--- src/rtl/stack_operand_sequencer_if.sv ---
`default_nettype none
// ============================================================================
// Module   : stack_operand_sequencer_if
// Brief    : Sample-triple intake and stack operand/result bus for the
//            echo-canceller operand sequencer.
// Revision : 1.0
// ============================================================================
interface stack_operand_sequencer_if #(
    parameter int W = 16
);
    logic         clear;
    logic         in_valid;
    logic         in_ready;
    logic [W-1:0] sig0;
    logic [W-1:0] sig1;
    logic [W-1:0] sig2;
    logic [W-1:0] a;
    logic [W-1:0] b;
    logic [W-1:0] c;
    logic         mod;
    logic         enable;
    logic [W-1:0] fb_in;
    logic         fb_valid;
    logic         done;
    logic         err;

    // Upstream/stack side: supplies samples and results, observes operands.
    modport master (
        output clear, in_valid, sig0, sig1, sig2, fb_in, fb_valid,
        input  in_ready, a, b, c, mod, enable, done, err
    );

    // Sequencer side.
    modport slave (
        input  clear, in_valid, sig0, sig1, sig2, fb_in, fb_valid,
        output in_ready, a, b, c, mod, enable, done, err
    );
endinterface
`default_nettype wire

--- src/rtl/stack_operand_sequencer.sv ---
`default_nettype none
// ============================================================================
// Module   : stack_operand_sequencer
// Brief    : Presents a sample triple to the stack/MAC in two operand phases,
//            folds the stack result into the accumulator, guards with watchdog.
// Revision : 1.0
// ============================================================================
module stack_operand_sequencer #(
    parameter int W       = 16,
    parameter int TIMEOUT = 15
) (
    input  wire logic                 clk,
    input  wire logic                 rst_n,
    stack_operand_sequencer_if.slave  bus
);

    localparam int c_WDOG_W = $clog2(TIMEOUT + 1);
    localparam logic [c_WDOG_W-1:0] c_WDOG_LAST = c_WDOG_W'(TIMEOUT - 1);

    typedef enum logic [1:0] {
        S_IDLE = 2'd0,
        S_PH0  = 2'd1,
        S_PH1  = 2'd2,
        S_WAIT = 2'd3
    } state_t;

    state_t              r_state;
    logic [W-1:0]        r_a;
    logic [W-1:0]        r_b;
    logic [W-1:0]        r_c;
    logic                r_mod;
    logic                r_enable;
    logic                r_done;
    logic                r_err;
    logic [W-1:0]        r_acc;
    logic [W-1:0]        r_fb;
    logic [W-1:0]        r_s0;
    logic [W-1:0]        r_s1;
    logic [W-1:0]        r_s2;
    logic [c_WDOG_W-1:0] r_wdog;

    always_ff @(posedge clk or negedge rst_n) begin
        if (!rst_n) begin
            r_state  <= S_IDLE;
            r_a      <= '0;
            r_b      <= '0;
            r_c      <= '0;
            r_mod    <= 1'b0;
            r_enable <= 1'b0;
            r_done   <= 1'b0;
            r_err    <= 1'b0;
            r_acc    <= '0;
            r_fb     <= '0;
            r_s0     <= '0;
            r_s1     <= '0;
            r_s2     <= '0;
            r_wdog   <= '0;
        end else begin
            r_done <= 1'b0;
            case (r_state)
                S_IDLE: begin
                    // clear takes priority and blocks acceptance for this cycle
                    if (bus.clear) begin
                        r_acc    <= '0;
                        r_fb     <= '0;
                        r_err    <= 1'b0;
                        r_enable <= 1'b0;
                    end else if (bus.in_valid) begin
                        r_s0     <= bus.sig0;
                        r_s1     <= bus.sig1;
                        r_s2     <= bus.sig2;
                        r_a      <= bus.sig0;
                        r_b      <= bus.sig1;
                        r_c      <= r_acc;
                        r_mod    <= 1'b0;
                        r_enable <= 1'b1;
                        r_state  <= S_PH0;
                    end else begin
                        r_enable <= 1'b0;
                    end
                end
                S_PH0: begin
                    r_a      <= r_s2;
                    r_b      <= r_acc;
                    r_c      <= r_fb;
                    r_mod    <= 1'b1;
                    r_enable <= 1'b1;
                    r_state  <= S_PH1;
                end
                S_PH1: begin
                    r_enable <= 1'b0;
                    r_wdog   <= '0;
                    r_state  <= S_WAIT;
                end
                S_WAIT: begin
                    // A result arriving on the expiry cycle still wins
                    if (bus.fb_valid) begin
                        r_acc   <= bus.fb_in;
                        r_fb    <= bus.fb_in;
                        r_done  <= 1'b1;
                        r_state <= S_IDLE;
                    end else if (r_wdog == c_WDOG_LAST) begin
                        r_err   <= 1'b1;
                        r_state <= S_IDLE;
                    end else begin
                        r_wdog  <= r_wdog + 1'b1;
                    end
                end
                default: begin
                    r_enable <= 1'b0;
                    r_state  <= S_IDLE;
                end
            endcase
        end
    end

    assign bus.in_ready = (r_state == S_IDLE);
    assign bus.a        = r_a;
    assign bus.b        = r_b;
    assign bus.c        = r_c;
    assign bus.mod      = r_mod;
    assign bus.enable   = r_enable;
    assign bus.done     = r_done;
    assign bus.err      = r_err;

endmodule
`default_nettype wire

--- src/flat_wrapper.sv ---
// flat-port wrapper written by rule: the top's interface ports become plain ports
module stack_operand_sequencer_flat 
#(
    parameter int W       = 16,
    parameter int TIMEOUT = 15
)
  (clk, rst_n, bus_clear, bus_in_valid, bus_sig0, bus_sig1, bus_sig2, bus_fb_in, bus_fb_valid, bus_in_ready, bus_a, bus_b, bus_c, bus_mod, bus_enable, bus_done, bus_err);
  stack_operand_sequencer_if #(.W(W)) bus_i ();
  input  wire logic clk;
  input  wire logic rst_n;
  input wire logic [$bits(bus_i.clear)-1:0] bus_clear;
  input wire logic [$bits(bus_i.in_valid)-1:0] bus_in_valid;
  input wire logic [$bits(bus_i.sig0)-1:0] bus_sig0;
  input wire logic [$bits(bus_i.sig1)-1:0] bus_sig1;
  input wire logic [$bits(bus_i.sig2)-1:0] bus_sig2;
  input wire logic [$bits(bus_i.fb_in)-1:0] bus_fb_in;
  input wire logic [$bits(bus_i.fb_valid)-1:0] bus_fb_valid;
  output wire logic [$bits(bus_i.in_ready)-1:0] bus_in_ready;
  output wire logic [$bits(bus_i.a)-1:0] bus_a;
  output wire logic [$bits(bus_i.b)-1:0] bus_b;
  output wire logic [$bits(bus_i.c)-1:0] bus_c;
  output wire logic [$bits(bus_i.mod)-1:0] bus_mod;
  output wire logic [$bits(bus_i.enable)-1:0] bus_enable;
  output wire logic [$bits(bus_i.done)-1:0] bus_done;
  output wire logic [$bits(bus_i.err)-1:0] bus_err;
  assign bus_i.clear = bus_clear;
  assign bus_i.in_valid = bus_in_valid;
  assign bus_i.sig0 = bus_sig0;
  assign bus_i.sig1 = bus_sig1;
  assign bus_i.sig2 = bus_sig2;
  assign bus_i.fb_in = bus_fb_in;
  assign bus_i.fb_valid = bus_fb_valid;
  assign bus_in_ready = bus_i.in_ready;
  assign bus_a = bus_i.a;
  assign bus_b = bus_i.b;
  assign bus_c = bus_i.c;
  assign bus_mod = bus_i.mod;
  assign bus_enable = bus_i.enable;
  assign bus_done = bus_i.done;
  assign bus_err = bus_i.err;
  stack_operand_sequencer #(.W(W), .TIMEOUT(TIMEOUT)) u_core (.clk(clk), .rst_n(rst_n), .bus(bus_i));
endmodule
--- config.mk ---
export PLATFORM = ihp-sg13g2
export DESIGN_NAME = stack_operand_sequencer_flat
export DESIGN_NICKNAME = d
export VERILOG_FILES = /design/src/rtl/stack_operand_sequencer_if.sv /design/src/rtl/stack_operand_sequencer.sv /design/src/flat_wrapper.sv
export SDC_FILE = /design/constraint.sdc
export NUM_CORES = 1
export LEC_CHECK = 0
export BUFFER_PORTS_ARGS = -buffer_cell sg13g2_buf_2
export CORE_UTILIZATION = 53
export DETAILED_ROUTE_END_ITERATION = 6
export PLACE_DENSITY = 0.9
export SYNTH_ARGS = -nofsm -noshare
export SYNTH_HDL_FRONTEND = slang
export SYNTH_SLANG_ARGS = --single-unit
--- constraint.sdc ---
create_clock -name clk -period 1.2 [get_ports clk]
set_clock_uncertainty 0.1 [all_clocks]
set_input_delay 0 -clock clk [delete_from_list [all_inputs] [get_ports clk]]
set_output_delay 0 -clock clk [all_outputs]
set_load 0.03 [all_outputs]
== Yosys cells after proc, flatten, opt, wreduce, memory -nomap -nowiden ==
Cells that the tools add are included.
Word-level totals
  output and inout bits: 53
  logic and storage cells: 68
  register bits: 90
  bits of input ports: 69
Operators by class
  bitwise operators: 1
  multiplexer cells: 32
  equal/unequal tests: 12
  add/subtract/negate cells: 1
  reductions and logical operators: 11
Operators with widths (count)
  $mux 16: 8
  $pmux 16 s2: 4
  $reduce_and 3->1: 5
  $ne 2x2->1 const B: 6
  $mux 1: 9
  $mux 2: 4
  $mux 4: 2
  $pmux 2 s4: 1
  $pmux 4 s2: 1
  $reduce_bool 2->1: 3
  $add 4x1->4 const B: 1
  $eq 2x2->1 const B: 2
  $eq 4x4->1 const B: 1
  $pmux 1 s2: 2
  $reduce_and 4->1: 1
  $ne 3x2->1 const B: 1
  $pmux 1 s3: 1
  $reduce_bool 3->1: 1
  $eq 2x1->1 const B: 1
  $logic_not 2->1: 1
  $ne 2x1->1 const B: 1
  $not 1->1: 1

== Logic depth before layout (Yosys ltp) ==
Gate-level depths: netlist of run 1.
  word-level depth: 4
  depth in mapped cells: 6
  depth with buffers taken out: 3

== Least setup slack after synthesis of run 1 ==
OpenSTA, ideal clock, no wires.
  path kind: register to register
  from: register u_core.r_state[0]
  to: register u_core.r_s2[10]
  clock period less this slack: 1067 ps
  arrival: 849 ps
  library setup time: 118 ps
  stages on the path, launching flop included: 6
  setup slack: 133 ps
  data required time: 982 ps
  path through: dfrbpq_1 buf_8 nor2_2 nand2_2 buf_8 mux2_1
On the way
  cells in the longest elaborated chain, start to end: 2
RTL lines
  from (decl): line stack_operand_sequencer.sv:27  | state_t r_state;
  from (signal assigned): line stack_operand_sequencer.sv:44  | r_state <= S_IDLE;
  from (signal assigned): line stack_operand_sequencer.sv:77  | r_state <= S_PH0;
  from (signal assigned): line stack_operand_sequencer.sv:88  | r_state <= S_PH1;
  $logic_not 2->1
  named net bus_in_ready: line flat_wrapper.sv:18  | output wire logic [$bits(bus_i.in_ready)-1:0] bus_in_ready;
  $reduce_and 3->1 (no source line)
  to (signal assigned): line stack_operand_sequencer.sv:71  | r_s2 <= bus.sig2;
  to (decl): line stack_operand_sequencer.sv:39  | logic [W-1:0] r_s2;
The timed path passes the listed nets, and every way through them passes these cells.
A chain may end at the register's enable or synchronous reset.

== Final worst setup path of run 1 ==
  from: register u_core.r_state[0]
  to: register u_core.r_a[0] (netlist: u_core.bus.a[0])
On the way
  cells in the longest elaborated chain, start to end: 3
  elaborated cells on any way between the ends: 7
RTL lines
  $eq 2x1->1 or $logic_not 2->1 (tied branches): line stack_operand_sequencer.sv:60  | case (r_state)
  $reduce_bool 2->1 (no source line) or $ne 2x2->1 (tied branches)
  $reduce_and 3->1 (no source line)
  to (signal assigned): line stack_operand_sequencer.sv:72  | r_a <= bus.sig0;
  to (signal assigned): line stack_operand_sequencer.sv:83  | r_a <= r_s2;
  to (decl): line stack_operand_sequencer.sv:28  | logic [W-1:0] r_a;
Several ways; a longest one is shown, not always the timed one.

==> results.toml, run 1 <==
[synthesis]
syn_area_sq_um = 7390
syn_avg_cell_area_sq_um = 24.4
synth_ff_type = "dfrbpq_1"
yosysTopAreaCellShare_pct = 59.7
yosys-top-cells-area = "dfrbpq_1 60%, mux2_1 23%, buf_8 3.2%, o21ai_1 2.9%, nand4_1 2.5%"
netlist_instances = 303
syn-num-nets = 372
yosys-top-cells-count = "94 x mux2_1, 90 x dfrbpq_1, 24 x o21ai_1"
synth_top_area_cell = "dfrbpq_1"
yosysMostFrequentCell = "mux2_1"
yosys_warnings = 1
ys_seq_elements = 90
synth.distinct_cells = 26
yosysSeqAreaShare_pct = 59.7

[route]
via_count = 3235
drt-wirelength-per-cell_microns = 30.5
wl_metal2_microns = 9660
final_antenna_net_count = 0
drt_wl_total_microns = 16600
vias_per_cell = 5.92
drtIter0Drc = 222
drc_errors = 0
first_pass_iters = 4
metal3_length_microns = 6150
wl_metal4_microns = 823

[global_route]
grt_pass1_vias = 3411
gr-total-overflow = 0
grt_max_degree = 17
grt_first_pass_wirelength_microns = 25300
gr-usage-all-layers_pct = 9.76
antenna_found_initial = 0

[clock_tree]
cts_tree = "done"
cts_buffer_depth = 2
h-tree-depth = 4
cts-buffers-inserted = 17
root_buffer = "buf_4"
clock-sinks = 90
clkLatencyLatePin_ps = 330
cts.clk_slew.worst_paths_ps = 30

[floorplanning]
io-pin-count = 122
die_x_microns = 153
start_util_pct = 55.4
rows = 30
die_y_microns = 153
core_sq_um = 13300
die_area_sq_um = 23400
n_tap_cell = 0

[layout]
seq_area_sq_um = 4410
final_area_sq_um = 10100
nFillCells = 488
antennaDiodeCount = 0
area_delta_synth_final_pct = 37.1
multi_input_area_sq_um = 2500
drive_gt1_share_pct = 30.4
nets = 611

[job]
cap_violations = 0

[sta]
clock.fmax_mhz = 891
finalHoldViolations = 0
rsz0062_at_grt = "no"
period_share_pct = 93.6
finalCriticalPeriod_ps = 1120
tightest_slew_ps = 230
slew_viol_final = 0
fin_setup_tns_ps = 0
maxSlewHeadroom_pct = 90.8
fin_ws_ps = 77.1
drv_fanout = 1
finalSetupViolations = 0

[placement]
pre_cts_ws_ps = 31.9
place.gp.congestion = 0.521
place_area_sq_um = 8550
hpwl_microns = 11800
port_buffers = 121

[setup_path]
cp_data_required_time_ps = 1310
crit_path_start_kind = "flip-flop"
crit_family = "multiplexers"
path_buf_inv = 2
crit_type = "reg2reg"
crit_path_frequent_cell = "mux2_1"
max_stage_delay_ps = 210
cp_cell_sequence = "nand2b_1, buf_4, buf_1, mux2_1, mux2_1"
cp_max_fo = 8
arrival_ps = 1240
worstSetupEndpointType = "flip-flop"
critPathSlowestCell = "dfrbpq_2"

[status]
status = "finished with violations"
failed_checks = "max-fanout violations"

[pwr]
p_leak_nw = 302
power_density_nw_per_um2 = 1230
p_total_mw = 12.4
ir_drop_uv = 17000

[min_path]
holdCritPathClass = "in2reg"
[flip-flops by register name, indices dropped and copies added (netlist names), 2 cells and up]
| signal | count |
|---|---|
| u_core.bus.b | 16 |
| u_core.r_wdog | 4 |
| u_core.bus.c | 16 |
| u_core.r_acc | 16 |
| u_core.r_s2 | 16 |
| u_core.r_state | 2 |
| u_core.bus.a | 16 |
[worst min-delay path, delay by kind of cell]
kind | cells | cell delay, ps
buffers and inverters | 2 | 430
AO/OA/AOI/OAI | 1 | 40
AND/OR/NAND/NOR | 1 | 40
[path summary, 6_finish.rpt]
| kind | from | to | slack, ps | depth (start not counted) |
|---|---|---|---|---|
| worst max-delay path | u_core.r_state[0] | u_core.bus.a[0] | 80 | 5 |
| worst min-delay path | bus_fb_in[3] | u_core.r_acc[3] | 120 | 4 |
| worst max register to register | u_core.r_state[0] | u_core.bus.a[0] | 80 | 5 |
| worst min register to register | u_core.r_acc[9] | u_core.r_acc[9] | 210 | 2 |
| max in group asynchronous | rst_n | u_core.r_s2[3] | 380 | 4 |
| min in group asynchronous | rst_n | u_core.bus.done | 190 | 2 |
[final cells by class]
cell class	instances	share of cell area, %
flip-flops and latches	90	43.5
repair buffers	240	26.5
multi-input cells	172	24.7
clock buffers	17	3.87
inverters	21	1.13
clock inverters	6	0.322
[cell usage in the layout (no fill, tap or decap), drive strengths merged, types with 5 or more instances in the layout]
master and instances:
buf 188, mux2 97, dfrbpq 90, dlygate4sd3 69, inv 27, o21ai 24, nand4 17, nand2 7
nand2b 6, nor2b 5
[power by group]
part	switching, mW	internal [mW]
sequential	0.561	5.99
clock	0.724	1.02
combinational	2.05	2.07
total	3.34	9.08
[cell families after synthesis]
logic type,Yosys count,share of synthesized area [%]
flops,90,59.7
buf+inv,41,6.46
simple gates,46,6.19
compound gates,29,3.76
mux,97,23.9
[stage by stage]
step                      std cells  utilization [%]  hold WS (ps)
after global routing            546             76.0          95.2
after CTS                       545             75.7           107
after global placement          453             64.1          75.6
final                           546             76.0           121
after floorplan                 303                -         -2.99
after detailed placement        453             64.1          82.4
[routing by layer]
layer | GRT usage, % | up-vias | part of all wire, %
Metal5 | 0 | - | 0
Metal4 | 0.409 | 0 | 5.0
Metal3 | 12.8 | 117 | 37
Metal2 | 27.8 | 1489 | 58
Metal1 | - | 1629 | -
[repair_timing]
| action | in CTS | in global routing |
|---|---|---|
| endpoints found under the setup margin | 0 | 38 |
| resized for setup | 0 | 9 |
| hold buffers | 69 | 0 |
| setup buffers | 0 | 1 |
| endpoints found under the hold margin | 87 | 0 |
Power figures use the tool's default switching activity.
==> run 2: changes to the inputs <==
--- a/config.mk
+++ b/config.mk
@@ -6,9 +6,10 @@
 export NUM_CORES = 1
 export LEC_CHECK = 0
 export BUFFER_PORTS_ARGS = -buffer_cell sg13g2_buf_2
-export CORE_UTILIZATION = 53
+export CORE_UTILIZATION = 48
 export DETAILED_ROUTE_END_ITERATION = 6
-export PLACE_DENSITY = 0.9
+export PLACE_DENSITY = 0.86
+export SETUP_SLACK_MARGIN = 0.3
 export SYNTH_ARGS = -nofsm -noshare
 export SYNTH_HDL_FRONTEND = slang
 export SYNTH_SLANG_ARGS = --single-unit
==> constraint.sdc (replaced) <==
create_clock -name clk -period 1 [get_ports clk]
set_clock_uncertainty 0.1 [all_clocks]
set_input_delay 0 -clock clk [delete_from_list [all_inputs] [get_ports clk]]
set_output_delay 0 -clock clk [all_outputs]
set_load 0.03 [all_outputs]
==> results.toml, run 2 (synthesis gave the netlist of run 1 again) <==
[placement]
hpwl_microns = 11600
port_buffers = 121
pre_cts_ws_ps = -51.1
place.gp.congestion = 0.534

[layout]
area_delta_synth_final_pct = 67.0
seq_area_sq_um = 4510
fin_util_pct = 82.7
drive_gt1_share_pct = 41.8
nFillCells = 446
multi_input_area_sq_um = 2550
final_common_cell = "buf_8"
final_cell_mix = "95 x buf_8, 94 x mux2_1, 87 x buf_1, 87 x buf_2, 68 x dlygate4sd3_1"
antennaDiodeCount = 0
nets = 694

[pwr]
p_comb_share_pct = 43.6
pwr-share-clk_pct = 12.4
power_density_nw_per_um2 = 1530
ir_drop_uv = 42700
p_total_mw = 18.8
p_leak_nw = 325
swShare_pct = 26.7
p_int_mw = 13.8
pwr-share-seq_pct = 44.1
switchingPower_mw = 5.04

[clock_tree]
root_buffer = "buf_4"
cts.clk_slew.worst_paths_ps = 40
cts_buffer_depth = 2
clkLatencyLatePin_ps = 340
clock-sinks = 90
h-tree-depth = 4
cts-buffers-inserted = 17
cts_tree = "done"

[status]
failed_checks = "negative hold slack, max-fanout violations, negative setup slack"
status = "finished with violations"

[global_route]
grt_pass1_vias = 3764
gr-usage-all-layers_pct = 10.4
antenna_found_initial = 0
gr-total-overflow = 0
grt_first_pass_wirelength_microns = 29200
grt_max_degree = 17

[sta]
rsz0062_at_grt = "yes"
fin_ws_ps = -84.7
period_share_pct = 108
finalSetupViolations = 82
maxSlewHeadroom_pct = 91.6
tightest_slew_ps = 212
finalCriticalPeriod_ps = 1080
finalHoldViolations = 1
slew_viol_final = 0
whs_ps = -36.1
clock.fmax_mhz = 922
drv_fanout = 1

[setup_path]
cp_data_required_time_ps = 1110
cp_cell_sequence = "buf_8, nand2b_1, o21ai_1, buf_2, buf_8, o21ai_1"
arrival_ps = 1200
critPathSlowestCell = "dfrbpq_2"
crit_family = "buffers and inverters"
path_buf_inv = 3
max_stage_delay_ps = 200
cp_max_fo = 8
crit_type = "reg2reg"
worstSetupEndpointType = "flip-flop"
crit_path_start_kind = "flip-flop"

[route]
first_pass_iters = 5
final_antenna_net_count = 0
drt-wirelength-per-cell_microns = 32.9
drt_wl_total_microns = 21000
via_count = 3749
drc_errors = 0
vias_per_cell = 5.88
drtIter0Drc = 385

[floorplanning]
rows = 32
io-pin-count = 122
die_y_microns = 159
die_area_sq_um = 25300
n_tap_cell = 0
core_sq_um = 14900
start_util_pct = 49.5
die_x_microns = 159

[job]
cap_violations = 0

[min_path]
holdCritPathClass = "in2reg"
run 2: cell types whose count changed in the layout (fill, tap and decap cells not counted), sizes merged:
| cell | before | now |
|---|---|---|
| buf | 188 | 280 |
| dlygate4sd2 | 0 | 1 |
| dlygate4sd3 | 69 | 68 |
run 2: what timing repair did:
item	CTS	global route
setup buffers	50	27
pin swaps	0	14
gates resized for setup	175	51
hold buffers	69	1
endpoints found under the hold margin	88	12
endpoints found under the setup margin	143	188
run 2: area by class of cell:
type                       instances  area share, %
multi-input combinational        172           20.6
timing repair buffer             323           37.9
clock buffer                      26           3.71
sequential                        90           36.5
inverter                          21          0.956
clock inverter                     6          0.265
run 2: power by group through the flow:
stage	Combinational (mW)	Clock (mW)	Sequential, mW
after global placement	4.85	0	7.84
after global routing	8.60	2.49	8.43
after CTS	7.12	2.31	8.17
after detailed placement	4.97	0	7.90
final	8.21	2.33	8.31
after floorplan	2.80	0	8.58
run 2: worst min-delay path, cell delays in order:
cell	delay (ps)
buf_2	70
nand3_1	60
buf_1	70
buf_1	70
buf_1	80
inv_2	30
run 2: path summary, 6_finish.rpt:
path / from / to / slack, ps / cells past startpoint
worst min-delay path: bus_fb_valid / u_core.bus.done / -40 / 6
worst max register to register: u_core.r_state[1] / u_core.r_acc[0] / -80 / 6
worst min register to register: u_core.r_s2[0] / u_core.r_s2[0] / 220 / 1
min in group asynchronous: rst_n / u_core.r_state[1] / 80 / 2
max in group asynchronous: rst_n / u_core.bus.b[15] / 340 / 4
worst max-delay path: u_core.r_state[1] / u_core.r_acc[0] / -80 / 6
run 2: routing by layer:
metal	global-route usage, %	vias up	wire length [microns]
Metal1	-	1799	-
Metal2	30.9	1780	12900
Metal3	12.5	165	7010
Metal4	0.604	5	1060
Metal5	0	-	45
run 2: through the flow:
stage	instances	cell area, sq um	setup TNS, ps
after floorplan	303	7480	-610
after global routing	638	12300	-7080
after global placement	460	8770	-55.1
final	638	12300	-3230
after detailed placement	460	8770	-878
after CTS	611	11800	-875
==> run 3: changes to the inputs <==
--- a/config.mk
+++ b/config.mk
@@ -6,6 +6,7 @@
 export NUM_CORES = 1
 export LEC_CHECK = 0
 export BUFFER_PORTS_ARGS = -buffer_cell sg13g2_buf_2
+export CORE_MARGIN = 25
 export CORE_UTILIZATION = 48
 export DETAILED_ROUTE_END_ITERATION = 6
 export PLACE_DENSITY = 0.86
==> constraint.sdc (replaced) <==
create_clock -name clk -period 1 [get_ports clk]
set_clock_uncertainty 0.1 [all_clocks]
set_input_delay 0.2 -clock clk [delete_from_list [all_inputs] [get_ports clk]]
set_output_delay 0.2 -clock clk [all_outputs]
set_load 0.03 [all_outputs]
==> results.toml, run 3 (synthesis gave the netlist of run 1 again) <==
[status]
status = "finished with violations"
failed_checks = "negative hold slack, max-fanout violations, negative setup slack"

[placement]
place.gp.congestion = 0.544
placed_cells = 462
pre_cts_ws_ps = -102
port_buffers = 121
hpwl_microns = 12600

[clock_tree]
root_buffer = "buf_4"
h-tree-depth = 4
cts.clk_slew.worst_paths_ps = 40
cts_tree = "done"
cts_buffer_depth = 2
holdBufCountCts = 32
clkLatencyLatePin_ps = 330
cts-buffers-inserted = 17
clock-sinks = 90

[route]
drc_errors = 0
final_antenna_net_count = 0
drt-wirelength-per-cell_microns = 33.7
via_count = 3491
drt_wl_total_microns = 20200
vias_per_cell = 5.84
first_pass_iters = 4
drtIter0Drc = 334

[sta]
drv_fanout = 1
period_share_pct = 119
maxSlewHeadroom_pct = 90.5
rsz0062_at_grt = "yes"
fin_ws_ps = -185
clock.fmax_mhz = 844
finalSetupViolations = 81
whs_ps = -30.2
tightest_slew_ps = 239
finalHoldViolations = 1
fin_setup_tns_ps = -5880
slew_viol_final = 0
finalCriticalPeriod_ps = 1190

[layout]
drive_gt1_share_pct = 43.1
fin_cells = 598
final_common_cell = "mux2_1"
area_delta_synth_final_pct = 59.8
final_cell_mix = "94 x mux2_1, 92 x buf_1, 87 x buf_8"
nets = 654
nFillCells = 493
fin_util_pct = 79.1
antennaDiodeCount = 0

[global_route]
antenna_found_initial = 0
grt_pass1_vias = 3544
gr-usage-all-layers_pct = 8.39
grt_max_degree = 17
gr-total-overflow = 0
grt_first_pass_wirelength_microns = 28000

[floorplanning]
n_tap_cell = 0
start_util_pct = 49.5
die_y_microns = 174
die_area_sq_um = 30300
rows = 32
io-pin-count = 122
die_x_microns = 174
core_sq_um = 14900

[setup_path]
r2r_cells = 8
cp_max_fo = 3
crit_type = "reg2reg"
worstReg2RegStart = "u_core.r_state[1]"
r2r_setup_slack_ps = -190
reg2reg_to = "u_core.r_acc[13]"
arrival_ps = 1300
worstSetupEndpointType = "flip-flop"
cp_data_required_time_ps = 1110
crit_path_start_kind = "flip-flop"

[pwr]
ir_drop_uv = 20000
p_leak_nw = 346
p_total_mw = 18.7
power_density_nw_per_um2 = 1580

[job]
cap_violations = 0

[min_path]
holdCritPathClass = "in2reg"
whs_endpoint = "u_core.r_acc[3]"
holdPathStages = 3
holdCritStartpoint = "bus_fb_in[3]"
## run 3: cell types whose count changed in the layout (fill, tap and decap cells not counted), moves of 5 or more
cell,change
buf_1,+5
buf_16,+6
buf_2,-6
buf_8,-8
dlygate4sd3_1,-36
## run 3: metrics by stage
| stage | hold slack (ps) | area, sq um |
|---|---|---|
| floorplan | 186 | 7490 |
| global placement | 193 | 8910 |
| detailed placement | 200 | 8910 |
| CTS | -42.1 | 11300 |
| global route | -35.0 | 11800 |
| finish | -30.2 | 11800 |
## run 3: worst max-delay path by stage
stage / cells after the start / start / end / slack (ps)
detailed placement: 6 / bus_clear / u_core.bus.a[12] / -100
global placement: 6 / bus_clear / u_core.bus.c[14] / -70
CTS: 4 / u_core.r_state[1] / bus_in_ready / -130
finish: 8 / u_core.r_state[1] / u_core.r_acc[13] / -190
global route: 8 / u_core.r_state[1] / u_core.r_acc[13] / -250
floorplan: 5 / u_core.r_state[1] / u_core.r_s2[10] / -60
## run 3: final cells by class
cell class / instances / area (sq um) / share of cell area, %
Sequential cell: 90 / 4510 / 38.2
Clock buffer: 26 / 457 / 3.87
Inverter: 21 / 114 / 0.969
Timing Repair Buffer: 283 / 4140 / 35.1
Multi-Input combinational cell: 172 / 2550 / 21.6
Clock inverter: 6 / 32.7 / 0.277
## run 3: timing repair
item	4_1_cts	5_1_grt
resized for setup	170	38
pin swaps	4	12
setup buffers	55	17
hold endpoints to repair	33	1
endpoints found under the setup margin	143	143
## run 3: critical path, cell delays in order (launching register included)
cell	delay, ps
dfrbpq_2	200
buf_8	80
buf_8	70
nand2b_2	110
o21ai_1	160
buf_1	110
buf_1	80
buf_2	90
o21ai_1	70
## run 3: per-layer routing
layer	vias up	wire length [microns]	share of wire [%]	GRT usage (%)
Metal4	0	1310	6.5	0.580
Metal3	158	6950	34	10.7
Metal1	1720	-	-	-
Metal5	-	0	0	0
Metal2	1613	11900	59	23.8
## run 3: where the power goes
| group | switching (mW) | internal, mW | total, mW |
|---|---|---|---|
| logic | 3.06 | 5.09 | 8.14 |
| clock network | 0.975 | 1.33 | 2.30 |
| registers | 0.874 | 7.39 | 8.26 |
